--- src/rtl/snn_pkg.sv ---
// Shared types and constants for the SNN input spike generator.
// lfsr_step is the single definition of the Galois shift used by the LFSR.
package snn_pkg;

  typedef enum logic [1:0] {
    IDLE    = 2'd0,
    GEN     = 2'd1,
    PRESENT = 2'd2
  } spike_gen_state_t;

  localparam logic [31:0] LFSR_MASK = 32'h8020_0003;

  function automatic logic [31:0] lfsr_step(input logic [31:0] v);
    logic [31:0] shifted;
    shifted = v >> 1;
    return v[0] ? (shifted ^ LFSR_MASK) : shifted;
  endfunction

endpackage

--- src/rtl/snn_lfsr32.sv ---
// 32-bit right-shifting Galois LFSR; a zero seed is forced to 1 so the
// register can never lock up in the all-zero state.
module snn_lfsr32
  import snn_pkg::*;
(
  input  logic        clk,
  input  logic        rst,
  input  logic        en,
  input  logic [31:0] seed,
  output logic [31:0] value
);

  always_ff @(posedge clk or posedge rst) begin
    if (rst) begin
      value <= (seed == 32'd0) ? 32'd1 : seed;
    end else if (en) begin
      value <= lfsr_step(value);
    end
  end

endmodule

--- src/rtl/snn_input_spike_gen.sv ---
// Bernoulli spike encoder: one input evaluated per GEN cycle against a shared
// LFSR, full vector presented once per timestep on a valid/ready port.
module snn_input_spike_gen
  import snn_pkg::*;
#(
  parameter int          NUM_INPUTS = 9,
  parameter int          DATA_WIDTH = 32,
  parameter logic [31:0] LFSR_SEED  = 32'h0000_0001,
  parameter int          STEP_W     = 16,
  localparam int         IDX_W      = $clog2(NUM_INPUTS)
) (
  input  logic                  clk,
  input  logic                  rst,
  input  logic                  cfg_wr_en,
  input  logic [IDX_W-1:0]      cfg_wr_addr,
  input  logic [DATA_WIDTH-1:0] cfg_wr_data,
  input  logic                  start,
  input  logic                  stop,
  input  logic [STEP_W-1:0]     num_steps,
  output logic                  busy,
  output logic                  done,
  output logic [STEP_W-1:0]     step_count,
  output logic                  spike_valid,
  input  logic                  spike_ready,
  output logic [NUM_INPUTS-1:0] spike_out,
  output spike_gen_state_t      state_dbg
);

  localparam logic [IDX_W-1:0] LAST_IDX = IDX_W'(NUM_INPUTS - 1);

  spike_gen_state_t        state_q, state_d;
  logic [IDX_W-1:0]        idx_q, idx_d;
  logic [STEP_W-1:0]       step_q, step_d, step_inc;
  logic [STEP_W-1:0]       steps_lat_q, steps_lat_d;
  logic [NUM_INPUTS-1:0]   shadow_q, shadow_d;
  logic [NUM_INPUTS-1:0]   spike_q, spike_d;
  logic                    done_d;
  logic                    lfsr_en;
  logic                    fire;
  logic [31:0]             lfsr_value;
  logic [DATA_WIDTH-1:0]   rate_q [NUM_INPUTS];

  // Rate table is independent of the FSM so the CPU can retune mid-run.
  always_ff @(posedge clk or posedge rst) begin
    if (rst) begin
      for (int i = 0; i < NUM_INPUTS; i++) rate_q[i] <= '0;
    end else if (cfg_wr_en && (int'(cfg_wr_addr) < NUM_INPUTS)) begin
      rate_q[cfg_wr_addr] <= cfg_wr_data;
    end
  end

  snn_lfsr32 u_lfsr (
    .clk   (clk),
    .rst   (rst),
    .en    (lfsr_en),
    .seed  (LFSR_SEED),
    .value (lfsr_value)
  );

  // Handshake: spike_valid/spike_out stay frozen in PRESENT until a cycle with
  // spike_valid && spike_ready; that edge transfers the vector.
  always_comb begin
    state_d     = state_q;
    idx_d       = idx_q;
    step_d      = step_q;
    steps_lat_d = steps_lat_q;
    shadow_d    = shadow_q;
    spike_d     = spike_q;
    done_d      = 1'b0;
    lfsr_en     = 1'b0;
    step_inc    = step_q + STEP_W'(1);
    fire        = (DATA_WIDTH'(lfsr_value) <= rate_q[idx_q]);
    if (stop) begin
      state_d = IDLE;
    end else begin
      case (state_q)
        IDLE: begin
          if (start) begin
            if (num_steps != '0) begin
              state_d     = GEN;
              idx_d       = '0;
              step_d      = '0;
              steps_lat_d = num_steps;
            end else begin
              done_d = 1'b1;
            end
          end
        end
        GEN: begin
          lfsr_en          = 1'b1;
          shadow_d[idx_q]  = fire;
          if (idx_q == LAST_IDX) begin
            state_d = PRESENT;
            spike_d = shadow_d;
          end else begin
            idx_d = idx_q + IDX_W'(1);
          end
        end
        PRESENT: begin
          if (spike_ready) begin
            step_d = step_inc;
            if (step_inc == steps_lat_q) begin
              state_d = IDLE;
              done_d  = 1'b1;
            end else begin
              state_d = GEN;
              idx_d   = '0;
            end
          end
        end
        default: state_d = IDLE;
      endcase
    end
  end

  always_ff @(posedge clk or posedge rst) begin
    if (rst) begin
      state_q     <= IDLE;
      idx_q       <= '0;
      step_q      <= '0;
      steps_lat_q <= '0;
      shadow_q    <= '0;
      spike_q     <= '0;
      done        <= 1'b0;
    end else begin
      state_q     <= state_d;
      idx_q       <= idx_d;
      step_q      <= step_d;
      steps_lat_q <= steps_lat_d;
      shadow_q    <= shadow_d;
      spike_q     <= spike_d;
      done        <= done_d;
    end
  end

  assign busy        = (state_q != IDLE);
  assign spike_valid = (state_q == PRESENT);
  assign spike_out   = spike_q;
  assign step_count  = step_q;
  assign state_dbg   = state_q;

endmodule

--- config.mk ---
export PLATFORM = ihp-sg13g2
export DESIGN_NAME = snn_input_spike_gen
export DESIGN_NICKNAME = d
export VERILOG_FILES = /design/src/rtl/snn_pkg.sv /design/src/rtl/snn_lfsr32.sv /design/src/rtl/snn_input_spike_gen.sv
export SDC_FILE = /design/constraint.sdc
export NUM_CORES = 1
export LEC_CHECK = 0
export BUFFER_PORTS_ARGS = -buffer_cell sg13g2_buf_4
export CORE_ASPECT_RATIO = 0.8
export CORE_MARGIN = 30
export CORE_UTILIZATION = 50
export CTS_CLUSTER_DIAMETER = 30
export DETAILED_ROUTE_END_ITERATION = 16
export PLACE_DENSITY_LB_ADDON = 0.25
export SETUP_SLACK_MARGIN = 0.15
export SYNTH_ARGS = -nofsm -noshare
export SYNTH_HDL_FRONTEND = slang
export SYNTH_SLANG_ARGS = --single-unit
--- constraint.sdc ---
create_clock -name clk -period 10 [get_ports clk]
set_input_delay 1 -clock clk [delete_from_list [all_inputs] [get_ports clk]]
set_output_delay 1 -clock clk [all_outputs]
set_load 0.02 [all_outputs]
# ---- Yosys cells after proc, flatten, opt, wreduce, memory -nomap -nowiden
# Index checks and enable logic that the tools add are counted.
# Widths: inputs -> output; s select.
dict set report word_totals {
  wordCells 92
  inputBits 58
  out_inout_bits 30
  ff_bits 377
}
dict set report op_classes {
  n_mux 35
  bitwise_logic 4
  reduce_logical 14
  eq_ne 13
  n_lt_le_gt_ge 7
  add_sub_neg 2
}
# operator n
set ops {}
lappend ops {{$bwmux 288} 1}
lappend ops {{$bmux 32 s4} 1}
lappend ops {{$demux 32 s4} 1}
lappend ops {{$mux 32} 4}
lappend ops {{$mux 16} 3}
lappend ops {{$le 32x32->1} 1}
lappend ops {{$pmux 16 s2} 1}
lappend ops {{$mux 4} 5}
lappend ops {{$add 16x1->16 const B} 1}
lappend ops {{$eq 16x16->1} 1}
lappend ops {{$reduce_bool 16->1} 1}
lappend ops {{$pmux 4 s3} 1}
lappend ops {{$ge 5x5->1 const B} 2}
lappend ops {{$mux 2} 5}
lappend ops {{$not 4->5} 2}
lappend ops {{$bwmux 9} 1}
lappend ops {{$mux 1} 9}
lappend ops {{$ne 3x3->1 const B} 3}
lappend ops {{$ne 2x2->1 const B} 4}
lappend ops {{$reduce_and 4->1} 2}
lappend ops {{$reduce_and 7->1} 1}
lappend ops {{$pmux 2 s3} 1}
lappend ops {{$lt 4x5->1 const B} 1}
lappend ops {{$lt 5x1->1 const B} 1}
lappend ops {{19 further kinds} 22}

# ---- Logic depth before layout (Yosys ltp)
# Gate-level depths: netlist of the first run.
dict set report logic_depth {
  depth_word 6
  mapped_depth 17
  ltp_nobuf 10
}

# ---- Worst setup path before layout of the first run
# No wires, ideal clock.
dict set report synth_timing {
  path_kind {input-to-reg}
  from {input num_steps[3]}
  to {register step_q[3] (netlist: step_count[3])}
  n_path_buf 2
  slack_ps 7914
  arrival_ps 1959
  setup_time_ps 128
  t_required_ps 9872
  stages 8
  path_cell_list {nor4_1 > nand4_1 > a22oi_1 > nand2b_1 > buf_1 > buf_1 > a21oi_1 > o21ai_1}
}
dict set report synth_via {
  elab_chain_len 3
}
# element line
set synth_lines {}
lappend synth_lines {{start, declared} snn_input_spike_gen.sv:19} ;# input logic [STEP_W-1:0] num_steps,
lappend synth_lines {{$reduce_bool 16->1} snn_input_spike_gen.sv:79} ;# if (num_steps != '0) begin
lappend synth_lines {{$ne 2x2->1 (no source line)} -}
lappend synth_lines {{$reduce_and 5->1 (no source line)} -}
lappend synth_lines {{end signal, assigned} snn_input_spike_gen.sv:128} ;# step_q <= step_d;
lappend synth_lines {{end, declared} snn_input_spike_gen.sv:33} ;# logic [STEP_W-1:0] step_q, step_d, step_inc;
# Every way passes these cells.
# A chain may end at the register's enable or synchronous reset.

# ---- Worst setup path in the final report of the first run
dict set report layout_timing {
  from {register idx_q[1]}
  to {register spike_q[8] (netlist: spike_out[8])}
}
dict set report layout_via {
  elab_chain_len 6
  elab_cells_between_ends 13
  cone_classes {3 x order compare; 1 x eq/ne; 6 x mux; 1 x bitwise; 2 x reduce/logical}
}
# element line
set layout_lines {}
lappend layout_lines {{start, declared} snn_input_spike_gen.sv:32} ;# logic [IDX_W-1:0] idx_q, idx_d;
lappend layout_lines {{start signal, assigned} snn_input_spike_gen.sv:127} ;# idx_q <= idx_d;
lappend layout_lines {{$not 4->5 (not written as such)} snn_input_spike_gen.sv:72} ;# fire = (DATA_WIDTH'(lfsr_value) <= rate_q[idx_q]);
lappend layout_lines {{$bmux 32 s4} snn_input_spike_gen.sv:72}
lappend layout_lines {{$mux 32 (not written as such) (2 in a row)} snn_input_spike_gen.sv:72}
lappend layout_lines {{$le 32x32->1} snn_input_spike_gen.sv:72}
lappend layout_lines {{$bwmux 9} snn_input_spike_gen.sv:91} ;# shadow_d[idx_q] = fire;
lappend layout_lines {{end signal, assigned} snn_input_spike_gen.sv:131} ;# spike_q <= spike_d;
lappend layout_lines {{end, declared} snn_input_spike_gen.sv:36} ;# logic [NUM_INPUTS-1:0] spike_q, spike_d;
# Several ways; a longest one is shown, not always the timed one. The select of a mux whose other input is x is not followed.

==> metrics.md, run 1 <==
| Metric | Value |
|---|---|
| Row cnt | `62` |
| Core box area | `about 69000 µm²` |
| Root Buffer | `buf_16` |
| Slew Viols, Final | `0` |
| GRT Metal3 Usage | `around 14%` |
| Startpoint class of the critical path | `register` |
| Reg2reg path depth | `14` |
| Fraction of layout cells with a size suffix above 1 | `13.7%` |
| Yosys cell types | `37` |
| Final setup viols | `0` |
| Setup ws final | `6820 ps` |
| Metal4 GRT Util | `0.0119%` |
| Filler-free cell count of the finished design | `1934` |
| Register bit total from synthesis | `376` |
| Tcrit/Tclk final | `31.8%` |
| Effective utilization at floorplan | `50.4%` |
| Hold buffers post-CTS | `0` |
| Clock Sinks | `376` |
| Vias in the first global route | `~14000` |
| Clock skew | `10.7 ps` |
| Setup TNS | `0 ps` |
| Required time of the critical path | `10200 ps` |
| Relative slew slack | `70.4%` |
| Worst skew pair latency | `330 ps` |
| Crit path DAT | `roughly 3400 ps` |
| IO buf count | `87` |
| Overall power | `about 6.1 mW` |
| Avg WL per Cell | `34.0 µm` |
| GR peak layer | `Metal2` |
| Status | `complete, but fails checks` |
| Layout area overhead | `19.7%` |
| Vias per cell | `6.70` |
| Routed WL | `65800 µm` |
| CTS resizes | `0` |
| Dpl cell area | `35600 µm²` |
| GRT overflow | `0` |
| Max-fanout violation count | `1` |
| Gr usage total | `under 10%` |
| Mapped cell area | `34800 µm²` |
| Min-Delay Path Depth | `2` |
| Io pins | `88` |
| Crit Path Class | `register to register` |
| Die Width | `between 300 and 400 µm` |
| Initial antenna violation count | `0` |
| Cells after Synth | `between 1500 and 2000` |
| Antenna Nets Post-Route | `0` |
| Worst hold-check path type | `register to register` |
| RSZ-0062 raised after global routing | `false` |
| Metal2 capacity usage during global routing | `18.7%` |
| Pre-antenna DRT Iters | `4` |
| Worst hold slack | `approximately 280 ps` |
| Tap cells | `0` |
| H-tree depth | `4` |
| Tmin final | `3180 ps` |
| CTS Buf Count | `111` |
| Post-CTS setup buffers | `0` |
| Max Fclk | `315 MHz` |
| Crit. End Element | `register` |
| Max-cap violations | `0` |
| DP Wirelength | `48600 µm` |
| LEAKAGE | `2080 nW` |
| Maximum vdd drop | `roughly 0.0023 V` |
| DRT iter0 DRCs | `~560` |
| Fin util | `between 60% and 70%` |
| Tightest Pin Transition | `741 ps` |
| N_diodes | `0` |
| Post-synthesis sequential area ratio | `53.0%` |
| Syn Area/Cell | `~21 µm²` |
| Largest net degree at the start of global routing | `17` |
| Nets | `1920` |
| Inst Count DP | `1749` |
| Total number of vias | `roughly 13000` |
| Critical-path maximum fanout | `8` |
| Clk slew on worst S/H paths | `approximately 20 ps` |
| Dpl ws | `roughly 6700 ps` |
| Syn Nets | `between 1500 and 2000` |
| PD cells | `147 nW/µm²` |
| Finished Cell Area | `41600 µm²` |
| Final hold violation count | `0` |
| RD Place Congestion | `0.475` |
| First-pass GRT wire length | `102000 µm` |
| Failing checks | `max-fanout violations` |
| Clock buffer depth | `3` |
| Die area | `105000 µm²` |
| DRC viols | `0` |
| Die H | `296 µm` |
| CTS tree | `built` |
| Synth warnings | `1` |
## cells in the mapped netlist
master      n  share of area, %
and2_1     30              0.78
buf_4      17              0.71
and3_1     10              0.37
or3_1       3              0.11
nor2_1     47              0.98
nand2b_1   30              0.78
nor2b_1    26              0.68
nand3_1    32              0.83
mux2_2      1             0.057
o21ai_1    77               2.0
a221oi_1   20              0.83
buf_8      15               1.0
nor2b_2     2             0.073
nor4_1     13              0.41
a21oi_1    49               1.3
mux2_1    433                23
or2_1       3             0.078
xnor2_1    25               1.0
nor3_2      4              0.19
inv_1      26              0.41
inv_2       3             0.063
a21oi_2     1             0.042
nand2_1    86               1.8
buf_16      3              0.39
buf_2      18              0.47
dfrbpq_1  376                53
nor4_2      3              0.19
a22oi_1    63               2.0
or4_1       4              0.17
a21o_1     17              0.62
and4_1      4              0.17
xor2_1      7              0.29
buf_1     135               2.8
nand3b_1   11              0.40
mux4_1     12               1.3
nand4_1    13              0.41
nor3_1     27              0.70
## sequential cells by signal, indices dropped and copies added, names as in the netlist
signal	cells
step_count	16
idx_q	4
u_lfsr.value	32
done	1
rate_q	288
spike_out	9
steps_lat_q	16
state_dbg	2
shadow_q	8
## area by class of cell
| type | instances | area [µm²] |
|---|---|---|
| clock buffer | 132 | 5600 |
| clock inverter | 53 | 377 |
| fill | 3240 | 27300 |
| inverter | 29 | 163 |
| multi-input combinational | 1053 | 14300 |
| sequential | 376 | 18400 |
| timing repair buffer | 291 | 2740 |
## per-layer routing
metal   vias to the layer above  routed length [µm]
Metal5                        -                  23
Metal2                     6145               33800
Metal3                      166               31000
Metal1                     6648                   -
Metal4                        2                 970
## cells by family (layout without fill, tap and decap cells)
group,after synthesis,after routing,share of synthesized area [%]
AO/OA/AOI/OAI,227,227,6.75
XOR/XNOR,32,32,1.34
buffers and inverters,217,505,5.87
flip-flops,376,376,53.0
multiplexers,446,446,24.0
AND/OR/NAND/NOR,348,348,9.11
## cells in the final DEF, fill, tap and decap left out, drive strengths merged, types with 32 or more instances in the layout
| cell type | instances |
|---|---|
| mux2 | 434 |
| nand2 | 86 |
| buf | 423 |
| nor2 | 47 |
| a21oi | 50 |
| nand3 | 32 |
| dfrbpq | 376 |
| o21ai | 77 |
| a22oi | 63 |
| inv | 82 |
## report_power, final
part	internal, mW	switching (mW)
registers	2.49	0.149
logic	0.515	0.496
clock network	1.81	0.658
total	4.81	1.30
## path summary, 6_finish.rpt
kind | from | to | slack [ps]
min | u_lfsr.value[29] | u_lfsr.value[28] | 280
min in group asynchronous | rst | rate_q[35] | 940
max in group asynchronous | rst | rate_q[275] | 7020
max reg2reg | idx_q[1] | spike_out[8] | 6820
max | idx_q[1] | spike_out[8] | 6820
min reg2reg | u_lfsr.value[29] | u_lfsr.value[28] | 280
## worst max-delay path, stage by stage (launching register included)
cell and delay (ps):
dfrbpq_1 240, buf_1 220, buf_1 250, buf_1 270, mux2_1 220, mux2_2 150
a221oi_1 250, nor3_2 80, nor4_2 190, nand4_1 300, nor3_1 160, nor4_1 80
a221oi_1 290, buf_1 250, o21ai_1 100
No activity file was read; power rests on OpenSTA's default activity.
==> inputs of run 2 (changes only) <==
==> constraint.sdc (replaced) <==
create_clock -name clk -period 2.6 [get_ports clk]
set_input_delay 0.26 -clock clk [delete_from_list [all_inputs] [get_ports clk]]
set_output_delay 0.26 -clock clk [all_outputs]
set_load 0.02 [all_outputs]
==> run 2 against run 1 <==
Net effect:
- setup slack worse by 6500 ps
- the run still ends with max-fanout violations unresolved
- sequential power grew to 3.9 times the previous value
- wire length is 4.9% higher
- critical endpoint is now shadow_q[6]
- critical path depth stayed put
- critical path type unchanged
==> metrics.md, run 2 (synthesized netlist as in run 1, its figures left out) <==
| Metric | Value |
|---|---|
| Fill count | `3140 (was 3240)` |
| RSZ-0062 raised after global routing | `true (was false)` |
| PD cells | `565 nW/µm² (was 147 nW/µm²)` |
| Worst skew pair latency | `320 ps (was 330 ps)` |
| Max Fclk | `431 MHz (was 315 MHz)` |
| Setup ws final | `281 ps (was 6820 ps)` |
| Required time of the critical path | `2800 ps (was 10200 ps)` |
| H-tree depth | `4 (unchanged)` |
| WHS Endpoint | `state_dbg[1] (was u_lfsr.value[28])` |
| Gr usage total | `8.48% (was 8.09%)` |
| Multi-input logic area | `14400 µm² (was 14300 µm²)` |
| Nets | `1974 (was 1920)` |
| Layout area overhead | `22.4% (was 19.7%)` |
| Final setup viols | `0 (unchanged)` |
| Max-fanout violation count | `1 (unchanged)` |
| Clock buffer depth | `3 (unchanged)` |
| Crit. End Element | `register (unchanged)` |
| RD Place Congestion | `0.483 (was 0.475)` |
| Setup TNS | `0 ps (unchanged)` |
| Core box area | `69000 µm² (unchanged)` |
| Largest register FFs | `288 (unchanged)` |
| Reg2reg path depth | `14 (unchanged)` |
| Slew Viols, Final | `0 (unchanged)` |
| Failing checks | `max-fanout violations (unchanged)` |
| Status | `complete, but fails checks (unchanged)` |
| Min-Delay Path Depth | `2 (unchanged)` |
| Dpl cell area | `36300 µm² (was 35600 µm²)` |
| Final hold violation count | `0 (unchanged)` |
| Tcrit/Tclk final | `89.2% (was 31.8%)` |
| Tightest Pin Transition | `703 ps (was 741 ps)` |
| Crit Path Class | `register to register (unchanged)` |
| LEAKAGE | `2060 nW (was 2080 nW)` |
| Routed WL | `69000 µm (was 65800 µm)` |
| Die H | `296 µm (unchanged)` |
| Tmin final | `2320 ps (was 3180 ps)` |
| Filler-free cell count of the finished design | `1990 (was 1934)` |
| Max-cap violations | `0 (unchanged)` |
| N_diodes | `0 (unchanged)` |
| Sequential power share | `42.4% (was 43.2%)` |
| Wire length on Metal2 | `35400 µm (was 33800 µm)` |
| Die Width | `355 µm (unchanged)` |
| Total number of vias | `13200 (was 13000)` |
| Clock power frac | `40.4% (was 40.3%)` |
| Initial antenna violation count | `0 (unchanged)` |
| Worst hold-check path type | `input pin to register (was register to register)` |
| Largest net degree at the start of global routing | `17 (unchanged)` |
| Dpl ws | `74.1 ps (was 6680 ps)` |
| GRT overflow | `0 (unchanged)` |
| Relative slew slack | `72.0% (was 70.4%)` |
| P_int | `18.9 mW (was 4.81 mW)` |
| First-pass GRT wire length | `105000 µm (was 102000 µm)` |
| CTS tree | `built (unchanged)` |
| Effective utilization at floorplan | `50.4% (unchanged)` |
| Largest Register | `rate_q (unchanged)` |
| Beginning of the worst hold path | `stop (was u_lfsr.value[29])` |
| Pre-antenna DRT Iters | `4 (unchanged)` |
| Tap cells | `0 (unchanged)` |
| DP Wirelength | `51500 µm (was 48600 µm)` |
| Crit Reg-Reg Endpoint | `shadow_q[6] (was spike_out[8])` |
| Root Buffer | `buf_16 (unchanged)` |
| Inst Count DP | `1790 (was 1749)` |
| Critical-path maximum fanout | `8 (unchanged)` |
| Commonest cells after routing, fill and taps aside | `mux2_1 (433), dfrbpq_1 (373), buf_1 (189) (was mux2_1 (433), dfrbpq_1 (376), buf_1 (204))` |
| Routed wl Metal3 | `32400 µm (was 31000 µm)` |
| IO buf count | `87 (unchanged)` |
| Finished Cell Area | `42600 µm² (was 41600 µm²)` |
| Metal4 WL | `1240 µm (was 970 µm)` |
| Die area | `105000 µm² (unchanged)` |
| Reg-to-Reg Start | `idx_q[0] (was idx_q[1])` |
| Clock Sinks | `376 (unchanged)` |
| Maximum vdd drop | `0.0115 V (was 0.00231 V)` |
| Clock skew | `9.09 ps (was 10.7 ps)` |
| Vias per cell | `6.61 (was 6.70)` |
| Worst hold slack | `92.4 ps (was 281 ps)` |
| Switching Share | `21.4% (was 21.3%)` |
| Reg area | `18400 µm² (about the same)` |
| Crit path DAT | `2520 ps (was 3370 ps)` |
| Psw | `5.15 mW (was 1.30 mW)` |
| Clk slew on worst S/H paths | `20 ps (about the same)` |
| DRC viols | `0 (unchanged)` |
| Fraction of layout cells with a size suffix above 1 | `17.4% (was 13.7%)` |
| Antenna Nets Post-Route | `0 (unchanged)` |
| DRT iter0 DRCs | `651 (was 556)` |
| Avg WL per Cell | `34.7 µm (was 34.0 µm)` |
| Row cnt | `62 (unchanged)` |
| Most common cell after layout, fill and taps aside | `mux2_1 (unchanged)` |
| CTS Buf Count | `111 (unchanged)` |
| Startpoint class of the critical path | `register (unchanged)` |
| Io pins | `88 (unchanged)` |
| Comb pwr share | `17.3% (was 16.5%)` |
| Largest regs | `rate_q: 288 flops, u_lfsr.value: 32 flops (unchanged)` |
| Vias in the first global route | `14300 (was 14200)` |
| R2R Setup Slk | `280 ps (was 6820 ps)` |
-- run 2: cell count changes in the layout (fill, tap and decap cells not counted), sizes merged --
cell	previous run	this run
buf	423	485
inv	82	76
-- run 2: final cells by class --
| class | instances | area share (%) |
|---|---|---|
| repair buffers | 345 | 8.24 |
| flip-flops and latches | 376 | 43.3 |
| clock buffers | 140 | 13.6 |
| inverters | 29 | 0.396 |
| clock inverters | 47 | 0.767 |
| multi-input cells | 1053 | 33.7 |
-- run 2: critical path, stage by stage, from the launching register on --
cell and delay (ps):
dfrbpq_2 220, nor2b_2 190, buf_1 130, a22oi_1 100
and3_1 150, or4_1 230, nor4_2 170, nand4_1 160
buf_4 120, nor3_1 110, nor4_1 80, a221oi_1 240
buf_2 150, buf_8 90, o21ai_1 70
-- run 2: repair_timing --
| action | in CTS | in global routing |
|---|---|---|
| setup buffers | 2 | 11 |
| hold buffers | 0 | 0 |
| endpoints found under the setup margin | 8 | 12 |
| resized for setup | 2 | 28 |
| pin swaps | 2 | 18 |
-- run 2: power by group through the flow --
| stage | clock network (mW) | registers (mW) | logic (mW) |
|---|---|---|---|
| after floorplan | 0 | 9.95 | 3.35 |
| after global placement | 0 | 10.2 | 3.94 |
| after detailed placement | 0 | 10.2 | 4.00 |
| after CTS | 9.73 | 10.2 | 4.05 |
| after global routing | 9.99 | 10.3 | 4.52 |
| final | 9.71 | 10.2 | 4.16 |
-- run 2: worst max path at each step --
stage                   from            to  slack (ps)  cells past startpoint
floorplan                rst          done         510                      1
global placement    idx_q[1]   shadow_q[5]         130                     14
detailed placement  idx_q[1]   shadow_q[6]          70                     12
CTS                 idx_q[3]   shadow_q[6]         190                     13
global route        idx_q[1]  spike_out[8]         140                     14
finish              idx_q[0]   shadow_q[6]         280                     14
-- run 2: stage by stage --
stage	util (%)	power, mW
after floorplan	-	13.3
after global placement	52.6	14.1
after detailed placement	52.6	14.2
after CTS	61.5	24.0
after global routing	61.7	24.8
final	61.7	24.1
-- run 2: layer usage --
layer	track usage [%]	up-vias	part of all wire, %
Metal1	-	6769	-
Metal2	19.8	6185	51
Metal3	14.5	191	47
Metal4	0.0239	7	1.8
Metal5	0	-	0.030
==> inputs of run 3 (changes only) <==
--- a/config.mk
+++ b/config.mk
@@ -5,6 +5,7 @@
 export SDC_FILE = /design/constraint.sdc
 export NUM_CORES = 1
 export LEC_CHECK = 0
+export ABC_AREA = 1
 export BUFFER_PORTS_ARGS = -buffer_cell sg13g2_buf_4
 export CORE_ASPECT_RATIO = 0.8
 export CORE_MARGIN = 30
==> run 3 against run 2 <==
Net effect:
- the flow still finishes with violations (max-fanout violations)
- critical path depth grew 8
- critical path type unchanged
- fmax fell by 0.20%
- utilization grew 2.9 points
- cell count grew 26%
- combinational power shrank 48%
- critical endpoint is now spike_out[7]
==> metrics.md, run 3 <==
| Metric | Value |
|---|---|
| Worst hold slack | `120 ps (was 92.4 ps)` |
| Post-synth top area share | `56.2% (was 53.0%)` |
| Post-synthesis sequential area ratio | `56.2% (was 53.0%)` |
| Tightest Pin Transition | `512 ps (was 703 ps)` |
| Synth top area cells | `dfrbpq_1 (56%), nand2_1 (12%), o21ai_1 (9.9%), a22oi_1 (3.3%), nor2_1 (2.1%) (was dfrbpq_1 (53%), mux2_1 (23%), buf_1 (2.8%), o21ai_1 (2.0%), a22oi_1 (2.0%))` |
| Final setup viols | `0 (unchanged)` |
| Die Width | `346 µm (was 355 µm)` |
| Yosys cell types | `34 (was 37)` |
| Relative slew slack | `79.6% (was 72.0%)` |
| GR peak layer | `Metal2 (unchanged)` |
| Io pins | `88 (unchanged)` |
| Largest regs | `rate_q: 288 flops, u_lfsr.value: 32 flops (unchanged)` |
| Reg area | `18400 µm² (about the same)` |
| Most common cell after layout, fill and taps aside | `nand2_1 (was mux2_1)` |
| Largest Register | `rate_q (unchanged)` |
| Syn Nets | `2096 (was 1704)` |
| Largest net degree at the start of global routing | `17 (unchanged)` |
| PD cells | `537 nW/µm² (was 565 nW/µm²)` |
| Crit Path Class | `register to register (unchanged)` |
| Clock skew | `5.88 ps (was 9.09 ps)` |
| Synth warnings | `1 (unchanged)` |
| Register bit total from synthesis | `376 (unchanged)` |
| Final hold violation count | `0 (unchanged)` |
| Antenna Nets Post-Route | `0 (unchanged)` |
| Mapped cell area | `32800 µm² (was 34800 µm²)` |
| Commonest cells after routing, fill and taps aside | `nand2_1 (546), dfrbpq_1 (374), o21ai_1 (359) (was mux2_1 (433), dfrbpq_1 (373), buf_1 (189))` |
| Gr usage total | `9.11% (was 8.48%)` |
| LEAKAGE | `1800 nW (was 2060 nW)` |
| Die area | `100000 µm² (was 105000 µm²)` |
| Metal4 GRT Util | `0.0419% (was 0.0239%)` |
| DRC viols | `0 (unchanged)` |
| Failing checks | `max-fanout violations (unchanged)` |
| Area leader, netlist | `dfrbpq_1 (unchanged)` |
| Root Buffer | `buf_16 (unchanged)` |
| Pre-antenna DRT Iters | `5 (was 4)` |
| Setup TNS | `0 ps (unchanged)` |
| GRT Metal3 Usage | `15.6% (was 14.5%)` |
| Post-synth top cells | `nand2_1 (550), dfrbpq_1 (376), o21ai_1 (359) (was mux2_1 (433), dfrbpq_1 (376), buf_1 (135))` |
| Syn Area/Cell | `16.1 µm² (was 21.1 µm²)` |
| CP Buf/Inv Count | `6 (was 4)` |
| Cell repeated most along the worst path | `nand2_1` |
| Multi-input logic area | `12200 µm² (was 14400 µm²)` |
| H-tree depth | `4 (unchanged)` |
| CTS tree | `built (unchanged)` |
| Cells after Synth | `2038 (was 1646)` |
| Hold buffers post-CTS | `0 (unchanged)` |
| Max-fanout violation count | `1 (unchanged)` |
| Startpoint class of the critical path | `register (unchanged)` |
| Maximum vdd drop | `0.0112 V (was 0.0115 V)` |
| Largest register FFs | `288 (unchanged)` |
| Layout area overhead | `27.9% (was 22.4%)` |
| Die H | `289 µm (was 296 µm)` |
| Vias in the first global route | `16000 (was 14300)` |
| Max-cap violations | `0 (unchanged)` |
| Primary FF master, synth | `dfrbpq_1 (unchanged)` |
| Status | `complete, but fails checks (unchanged)` |
| Total number of vias | `15700 (was 13200)` |
| Clock Sinks | `376 (unchanged)` |
| N_diodes | `0 (unchanged)` |
| Max incr delay on CP | `230 ps (was 240 ps)` |
| Crit-path slowest cell | `dfrbpq_2 (was a221oi_1)` |
| Slew Viols, Final | `0 (unchanged)` |
| DRT iter0 DRCs | `891 (was 651)` |
| RSZ-0062 raised after global routing | `false (was true)` |
| Worst hold-check path type | `input pin to register (unchanged)` |
| Fraction of layout cells with a size suffix above 1 | `14.8% (was 17.4%)` |
| Critical-path maximum fanout | `8 (unchanged)` |
| Row cnt | `60 (was 62)` |
| CTS Buf Count | `115 (was 111)` |
| Initial antenna violation count | `0 (unchanged)` |
| Tmin final | `2320 ps (about the same)` |
| Crit path DAT | `2530 ps (was 2520 ps)` |
| Nets | `2475 (was 1974)` |
| Metal2 capacity usage during global routing | `21.3% (was 19.8%)` |
| Avg WL per Cell | `28.7 µm (was 34.7 µm)` |
| Clk slew on worst S/H paths | `20 ps (about the same)` |
| Tcrit/Tclk final | `89.4% (was 89.2%)` |
| Effective utilization at floorplan | `50.6% (was 50.4%)` |
| Overall power | `22.5 mW (was 24.1 mW)` |
| Delay-heaviest family, CP | `simple AND/OR/NAND/NOR gates (unchanged)` |
| Max Fclk | `430 MHz (was 431 MHz)` |
| Tap cells | `0 (unchanged)` |
| Critical path, cell by cell | `buf_8 > nor2_2 > buf_8 > buf_2 > buf_4 > a22oi_1 > nand2_1 > a22oi_1 > nand2b_1 > nor2_1 > nor2_1 > nand4_1 > buf_2 > nor3_2 > nand2_2 > nand2_1 > nand2_1 > nand2_2 > buf_4 > nand3_1 > nand3_1 > nand2_1 (was nor2b_2 > buf_1 > a22oi_1 > and3_1 > or4_1 > nor4_2 > nand4_1 > buf_4 > nor3_1 > nor4_1 > a221oi_1 > buf_2 > buf_8 > o21ai_1)` |
| Fill count | `3081 (was 3140)` |
| First-pass GRT wire length | `111000 µm (was 105000 µm)` |
| Worst skew pair latency | `330 ps (was 320 ps)` |
| Required time of the critical path | `2810 ps (was 2800 ps)` |
| RD Place Congestion | `0.496 (was 0.483)` |
| Top-count cell post-synth | `nand2_1 (was mux2_1)` |
| IO buf count | `87 (unchanged)` |
| Crit. End Element | `register (unchanged)` |
| DP Wirelength | `52400 µm (was 51500 µm)` |
| Core box area | `64900 µm² (was 69000 µm²)` |
| Routed WL | `72000 µm (was 69000 µm)` |
| Vias per cell | `6.28 (was 6.61)` |
| Fin util | `64.7% (was 61.7%)` |
| Clock buffer depth | `3 (unchanged)` |
| GRT overflow | `0 (unchanged)` |
[run 3: kinds of logic (layout without fill, tap and decap cells)]
logic type	after synthesis	in the layout	synth area share, %
simple gates	854	854	20.5
buf+inv	250	718	6.69
xor+xnor	27	27	1.19
mux	7	7	0.387
flops	376	376	56.2
compound gates	524	524	15.1
[run 3: worst min-delay path: stages]
cell and delay (ps):
buf_4 60, inv_1 40, o21ai_1 60
[run 3: metal layers]
layer | up-vias | part of all wire, % | wire length, µm
Metal2 | 7465 | 50 | 35800
Metal4 | 2 | 2.8 | 2040
Metal3 | 349 | 47 | 34100
Metal5 | - | 0.053 | 38
Metal1 | 7930 | - | -
[run 3: final timing paths]
check	from	end	slack, ps	cells after the start
worst min-delay path	cfg_wr_data[21]	rate_q[245]	120	3
worst max-delay path	idx_q[0]	spike_out[7]	280	22
max in group asynchronous	rst	rate_q[218]	1530	6
worst max register to register	idx_q[0]	spike_out[7]	280	22
worst min register to register	u_lfsr.value[28]	u_lfsr.value[27]	280	2
min in group asynchronous	rst	steps_lat_q[1]	170	2
[run 3: timing repair]
item	4_1_cts	5_1_grt
setup buffers	4	14
gates resized for setup	4	33
endpoints found under the setup margin	17	23
pin swaps	2	11
[run 3: per-stage QoR]
stage | instance area (µm²) | setup WS [ps] | std cells
5_1_grt | 42000 | 96.6 | 2506
3_5_place_dp | 34800 | 64.4 | 2282
6_report | 42000 | 276 | 2506
3_3_place_gp | 34800 | 130 | 2282
2_1_floorplan | 32800 | 505 | 2038
4_1_cts | 41700 | 158 | 2492
[run 3: final cells by class]
type	instances	share of cell area, %
clock buffers	150	15.2
clock inverters	56	0.986
inverters	114	1.57
multi-input cells	1412	29.1
flip-flops and latches	376	43.9
repair buffers	398	9.23
[run 3: power by group]
group | internal (mW) | switching, mW
clock | 7.89 | 2.76
sequential | 9.30 | 0.437
combinational | 0.873 | 1.29
